### src/rtl/placar_truco.sv
// placar_truco: truco match scoreboard
//   Accumulates hand points per team (saturating at META), flags mao de onze /
//   mao de ferro, declares the match winner and pulses ClrDist after each hand.
// Ports:
//   Clk        rising-edge clock
//   Clr_n      asynchronous active-low reset
//   S          hand points; nonzero for one cycle when a hand resolves
//   V          hand winner while S!=0 (1 = team A, 0 = team B)
//   ClrPlacar  synchronous new-match clear
//   PtsA/PtsB  team scores
//   Maos       hands scored this match (saturating)
//   ClrDist    one-cycle pulse after each scored hand
//   MaoOnze    exactly one team at META-1
//   MaoFerro   both teams at META-1
//   Fim        match over
//   Venc       match winner (1 = A), valid while Fim
module placar_truco #(
    parameter int PTS_W = 4,
    parameter int META  = 12,
    parameter int CNT_W = 6
) (
    input  logic             Clk,
    input  logic             Clr_n,
    input  logic [PTS_W-1:0] S,
    input  logic             V,
    input  logic             ClrPlacar,
    output logic [PTS_W-1:0] PtsA,
    output logic [PTS_W-1:0] PtsB,
    output logic [CNT_W-1:0] Maos,
    output logic             ClrDist,
    output logic             MaoOnze,
    output logic             MaoFerro,
    output logic             Fim,
    output logic             Venc
);
    typedef enum logic [1:0] {JOGO, ONZE, FERRO, FIM} state_t;

    localparam logic [PTS_W:0]   META_W = (PTS_W+1)'(META);
    localparam logic [PTS_W-1:0] TOP    = PTS_W'(META);
    localparam logic [PTS_W-1:0] QUASE  = PTS_W'(META-1);

    state_t             state_q, state_d;
    logic [PTS_W-1:0]   pts_a_q, pts_a_d, pts_b_q, pts_b_d;
    logic [CNT_W-1:0]   maos_q, maos_d;
    logic               clr_dist_q, clr_dist_d, venc_q, venc_d;
    logic               evt;
    logic [PTS_W:0]     sum_a, sum_b;
    logic [PTS_W-1:0]   sat_a, sat_b, upd_a, upd_b;

    always_comb begin
        evt     = (S != '0) && (state_q != FIM);
        // One extra bit so the sum can exceed META without wrapping before the clamp
        sum_a   = {1'b0, pts_a_q} + {1'b0, S};
        sum_b   = {1'b0, pts_b_q} + {1'b0, S};
        sat_a   = (sum_a > META_W) ? TOP : sum_a[PTS_W-1:0];
        sat_b   = (sum_b > META_W) ? TOP : sum_b[PTS_W-1:0];
        upd_a   = V ? sat_a : pts_a_q;
        upd_b   = V ? pts_b_q : sat_b;
        state_d    = state_q;
        pts_a_d    = pts_a_q;
        pts_b_d    = pts_b_q;
        maos_d     = maos_q;
        venc_d     = venc_q;
        clr_dist_d = 1'b0;
        if (ClrPlacar) begin
            state_d = JOGO;
            pts_a_d = '0;
            pts_b_d = '0;
            maos_d  = '0;
            venc_d  = 1'b0;
        end else if (evt) begin
            pts_a_d    = upd_a;
            pts_b_d    = upd_b;
            maos_d     = (maos_q == '1) ? maos_q : maos_q + CNT_W'(1);
            clr_dist_d = 1'b1;
            // Classification uses the post-hand scores
            if (upd_a == TOP || upd_b == TOP) begin
                state_d = FIM;
                venc_d  = V;
            end else if (upd_a == QUASE && upd_b == QUASE) begin
                state_d = FERRO;
            end else if (upd_a == QUASE || upd_b == QUASE) begin
                state_d = ONZE;
            end else begin
                state_d = JOGO;
            end
        end
    end

    always_ff @(posedge Clk or negedge Clr_n) begin
        if (!Clr_n) begin
            state_q    <= JOGO;
            pts_a_q    <= '0;
            pts_b_q    <= '0;
            maos_q     <= '0;
            clr_dist_q <= 1'b0;
            venc_q     <= 1'b0;
        end else begin
            state_q    <= state_d;
            pts_a_q    <= pts_a_d;
            pts_b_q    <= pts_b_d;
            maos_q     <= maos_d;
            clr_dist_q <= clr_dist_d;
            venc_q     <= venc_d;
        end
    end

    assign PtsA     = pts_a_q;
    assign PtsB     = pts_b_q;
    assign Maos     = maos_q;
    assign ClrDist  = clr_dist_q;
    assign Venc     = venc_q;
    assign MaoOnze  = (state_q == ONZE);
    assign MaoFerro = (state_q == FERRO);
    assign Fim      = (state_q == FIM);
endmodule

### config.mk
export PLATFORM = asap7
export DESIGN_NAME = placar_truco
export DESIGN_NICKNAME = d
export VERILOG_FILES = /design/src/rtl/placar_truco.sv
export SDC_FILE = /design/constraint.sdc
export NUM_CORES = 1
export LEC_CHECK = 0
export BUFFER_PORTS_ARGS = -buffer_cell BUFx2_ASAP7_75t_R
export CORE_ASPECT_RATIO = 1.4
export CORE_UTILIZATION = 30
export CORNER = TC
export DETAILED_ROUTE_END_ITERATION = 10
export SLEW_MARGIN = 15
export SYNTH_ARGS = -nofsm -noshare
export SYNTH_HDL_FRONTEND = slang
export SYNTH_SLANG_ARGS = --single-unit
### constraint.sdc
# times in ps, capacitances in fF
create_clock -name Clk -period 440 [get_ports Clk]
set_input_delay 88 -clock Clk [delete_from_list [all_inputs] [get_ports Clk]]
set_output_delay 88 -clock Clk [all_outputs]
set_load 10 [all_outputs]
### Word-level counts from Yosys, hierarchy flattened

Index checks and enable logic that the tools add are counted.

* register bits after elaboration: 18
* latch bits: 0
* bits in writable memories: 0
* ROM bits: 0
* word-level logic and storage cells: 51
* memories kept: 0

* $add $sub $neg: 3
* $mul: 0
* div/mod/pow operators: 0
* order comparisons: 2
* equal/unequal tests: 10
* shift-type cells: 0
* muxes and demuxes: 21
* bitwise operators: 0
* reductions and logical operators: 9

Operators with widths (count)
* $mux W4: 8
* $mux W6: 3
* $eq A4 B4 Y1 const B: 4
* $add A4 B4 Y5: 2
* $gt A5 B4 Y1 const B: 2
* $mux W2: 4
* $add A6 B1 Y6 const B: 1
* $eq A6 B6 Y1 const B: 1
* $mux W1: 6
* $eq A2 B2 Y1 const B: 2
* $ne A2 B2 Y1 const B: 2
* $reduce_and A2 Y1: 2
* $reduce_bool A2 Y1: 2
* $reduce_bool A4 Y1: 1
* $eq A2 B1 Y1 const B: 1
* $logic_and A1 B1 Y1: 2
* $logic_or A1 B1 Y1: 2

### Depth between registers and ports, before layout

* depth in word-level cells: 11
* gate-level depth with buffers: 12
* depth with buffers taken out: 12

### Worst setup path after synthesis

Ideal clock, no wire load.

* path type: register to register
* start: reg pts_b_q[0], in the netlist PtsB[0]
* end: reg state_q[0]
* setup time: 27.8 ps
* arrival: 448.4 ps
* data required time: 412.2 ps
* path slack: -36.2 ps
* cell stages (with the launch flop): 13
* cell sequence: DFFASRHQNx1 -> INVx1 -> AO22x1 -> AO22x1 -> NAND2x1 -> INVx1 -> FAx1 -> AO21x1 -> OA211x2 -> OA22x2 -> OR4x1 -> AND3x1 -> AOI221x1

* longest elaborated chain between the ends: 11
* elaborated cells between the ends (all ways): 14
* classes of those cells: add/sub (1); order compare (1); eq/ne (2); mux (7); reduce/logical (3)

Ends and longest elaborated chain
* start, declared: line 43 `logic [PTS_W-1:0] pts_a_q, pts_a_d, pts_b_q, pts_b_d;`
* start signal, assigned: line 101 `pts_b_q <= pts_b_d;`
* $add A4 B4 Y5: line 54 `sum_b = {1'b0, pts_b_q} + {1'b0, S};`
* $gt A5 B4 Y1: line 56 `sat_b = (sum_b > META_W) ? TOP : sum_b[PTS_W-1:0];`
* $mux W4: line 56
* $mux W4 (*): line 58 `upd_b = V ? pts_b_q : sat_b;`
* $eq A4 B4 Y1: line 80, 82
* $logic_or A1 B1 Y1: line 82 `end else if (upd_a == QUASE || upd_b == QUASE) begin`
* $mux W1: line 82
* $mux W2: line 80 `end else if (upd_a == QUASE && upd_b == QUASE) begin`
* $mux W2 (*): line 77 `if (upd_a == TOP || upd_b == TOP) begin`
* $mux W2 (*): line 71 `end else if (evt) begin`
* $mux W2 (*): line 65 `if (ClrPlacar) begin`
* end signal, assigned: line 99 `state_q <= state_d;`
* end, declared: line 42 `state_t state_q, state_d;`

Mark *: on every way between the ends. The rest lies on a longest branch, timed or not. The select of a mux whose other input is x is not followed.
A chain may end at the register's enable or synchronous reset.

### Worst setup path after layout

* start: reg pts_b_q[1], in the netlist PtsB[1]
* end: reg state_q[0]

The elaborated chain is that of the path after synthesis.

==> metrics.md <==
| Metric | Value |
|---|---|
| Hold Path Class | in2async |
| Sequential fraction of the synthesis area | 0.3266 |
| Gp weighted congestion | 0.5348 |
| Via count | 1532 |
| Final setup violation count | 0 |
| Startpoint Class | flip-flop |
| Hpwl dp | 329.2 um |
| Critical R2R Launch | PtsB[1]$_DFFE_PN0P_ |
| CP Capture Type | flip-flop |
| M4 routed WL | 26 um |
| Crit path required time | 469 ps |
| Largest net degree at the start of global routing | 19 |
| DIE WIDTH | 9.053 um |
| First-pass GRT wire length | 645 um |
| Worst setup margin | 21.58 ps |
| Hold_buf cts | 0 |
| #FFs+latches synth | 18 |
| Net Switching | 86.19 uW |
| CP Data Arrival Time | 447 ps |
| Top-area cell type share of the netlist area | 0.3266 |
| Mean Syn Cell Area | 0.1348 sq um |
| Mapped Area | 20.89 sq um |
| GRT overflow | 0 |
| Pre-antenna DRT Iters | 2 |
| CTS Root Cell | BUFx2 |
| Routed wl M3 | 212 um |
| Clock Sinks | 18 |
| H-tree Lvls | 1 |
| Cells after DPL | 270 |
| Row count | 36 |
| Clk pwr share | 0.159 |
| Hold Violations, Final | 0 |
| Setup bufs post-CTS | 0 |
| Worst-Margin Slew | 128.3 ps |
| Final Power | 185.5 uW |
| Gates resized, CTS repair | 0 |
| Area leader, netlist | DFFASRHQNx1 |
| Core area | 68.23 sq um |
| YS warnings | 1 |
| Post-synth top flop | DFFASRHQNx1 |
| Initial drt markers | 31 |
| Final critical-path share of the clock period | 0.9510 |
| Final ANT Viol Nets | 0 |
| P_leak | 17.53 nW |
| Final Slew Violations | 0 |
| Fin cells | 274 |
| DP Worst Slack | -0.6916 ps |
| Sequential power share | 0.275 |
| Share of cells above drive strength 1 | 0.4307 |
| Switching Share | 0.4646 |
| Maximum vdd drop | 1020 uV |
| Max frequency | 2390 MHz |
| Distinct cells, synth | 37 |
| Die Y | 11.87 um |
| Total Wirelength | 403 um |
| P per Cell Area | 7124 mW/mm^2 |
| Minimum clock period | 418.4 ps |
| Most common cell in the netlist | INVx1 |
| WL M2 | 151 um |
| Clk buf depth | 2 |
| Full die area | 107.5 sq um |
| Hold WS | 43.22 ps |
| Cells after Synth | 155 |
| Area contributors post-synth | DFFASRHQNx1 (33%), OA211x2 (6.1%), INVx1 (5.0%) |
| CTS tree | built |
| # diodes | 0 |
| Final net count | 214 |
| Syn-to-layout area delta | 24.63% |
| Routed vias/inst | 5.591 |
| Port bufs | 26 |
| Int Power | 99.30 uW |
| Later-pin clock latency in the skew report | 45 ps |
| Initial core utilization | 0.3062 |
| Total track usage | 0.04739 |
| # IOs | 27 |
| Num CTS Buffers | 3 |
| CP Max Fanout | 3 |
| Maxcap violations | 0 |
| Reg clk slew, reported paths | 31 ps |
| FFs w/ async S/R, synth | 1.000 |
| Crit. Startpoint | PtsB[1]$_DFFE_PN0P_ |
| RSZ-0062 raised after global routing | no |
| Max Clock Skew | 3.658 ps |
| Worst setup path category | reg2reg |
| Vias in the first global route | 1448 |
| Routed WL per cell | 1.471 um |
| Share of power burned in combinational logic | 0.566 |
| Post-synth top cells | INVx1 (24), DFFASRHQNx1 (18), NAND2x1 (12) |
| Max_slew headroom | 0.5990 |
| Status | finished, final reports clean |
| DRC viols | 0 |
| Final setup TNS | 0 ps |
[metrics by stage]
stage / util / cell area, sq um
after floorplan: - / 21.72
after global placement: 0.3759 / 25.65
after detailed placement: 0.3759 / 25.65
after CTS: 0.3816 / 26.04
after global routing: 0.3816 / 26.04
final: 0.3816 / 26.04
[cell families (layout without fill, tap and decap cells)]
logic type / Yosys count / in the layout / synth area share
flops: 18 / 18 / 0.3266
xor+xnor: 9 / 9 / 0.07188
compound gates: 43 / 43 / 0.2652
fa+ha+maj: 5 / 5 / 0.04187
other cells: 1 / 18 / 0.002094
simple gates: 44 / 44 / 0.1954
buf+inv: 35 / 65 / 0.09700
[state kept, by name, indices dropped and copies added, names as in the netlist]
signal and count:
ClrDist 1, Venc 1, state_q 2, Maos 6, PtsB 4, PtsA 4
[power groups by stage]
stage	combinational (mW)	clock [mW]	sequential (mW)
3_5_place_dp	0.105	0	0.0518
3_3_place_gp	0.105	0	0.0521
4_1_cts	0.105	0.0301	0.0509
6_report	0.105	0.0295	0.0510
5_1_grt	0.109	0.0313	0.0515
2_1_floorplan	0.0896	0	0.0504
[layer usage]
layer / GRT usage / up-vias / part of all wire
M2: 0.09996 / 877 / 0.37
M4: 0.01032 / 12 / 0.065
M5: 0.02157 / 0 / 0.032
M7: 0 / - / 0
M3: 0.09920 / 55 / 0.53
M6: 0 / 0 / 0
M1: - / 588 / -
[critical path, stage by stage (launching register included)]
cell and delay, ps:
DFFASRHQNx1 76, BUFx3 31, NAND2x1 13, AO22x2 24, NAND2x1 9, INVx1 14, FAx1 52, AO21x1 31
OA211x2 32, OA22x2 30, OR4x1 46, AND3x1 25, AOI221x1 18
[cell usage in the layout (no fill, tap or decap), types with 2 or more instances in the layout]
cell type	synthesis	routed
AOI21x1	2	2
NAND2x1	12	12
OR2x2	3	3
OR3x1	4	4
NOR2x1	4	4
OAI21x1	2	2
INVx3	0	2
BUFx3	1	6
INVx1	24	21
AND4x1	3	3
MAJx2	2	2
AO21x1	9	9
OA31x2	2	2
XNOR2x1	3	3
FAx1	3	3
AND3x1	4	4
BUFx2	3	29
DFFASRHQNx1	18	18
AOI211x1	3	3
OA211x2	11	11
AND2x2	9	9
TIEHIx1	1	18
XNOR2x2	4	4
OA21x2	5	5
AO22x1	3	2
INVx2	4	5
AOI221x1	3	3
[cell type report]
| class | instances | area, sq um |
|---|---|---|
| Tap cell | 72 | 2.100 |
| Inverter | 28 | 1.356 |
| Timing Repair Buffer | 33 | 2.566 |
| Tie cell | 18 | 0.7873 |
| Fill cell | 349 | 42.19 |
| Sequential cell | 18 | 6.823 |
| Clock buffer | 4 | 0.3937 |
| Multi-Input combinational cell | 101 | 12.01 |
[final timing paths]
kind / to / slack, ps / depth (start not counted)
min in group Clk: Maos[4]$_DFFE_PN0P_ / 63 / 1
setup / recovery: state_q[0]$_DFFE_PN0P_ / 22 / 12
setup reg to reg: state_q[0]$_DFFE_PN0P_ / 22 / 12
hold / removal: Maos[2]$_DFFE_PN0P_ / 43 / 1
hold reg to reg: Maos[4]$_DFFE_PN0P_ / 63 / 1
max in group asynchronous: Maos[1]$_DFFE_PN0P_ / 370 / 1
Note: power is estimated with default switching activity, not from simulation.
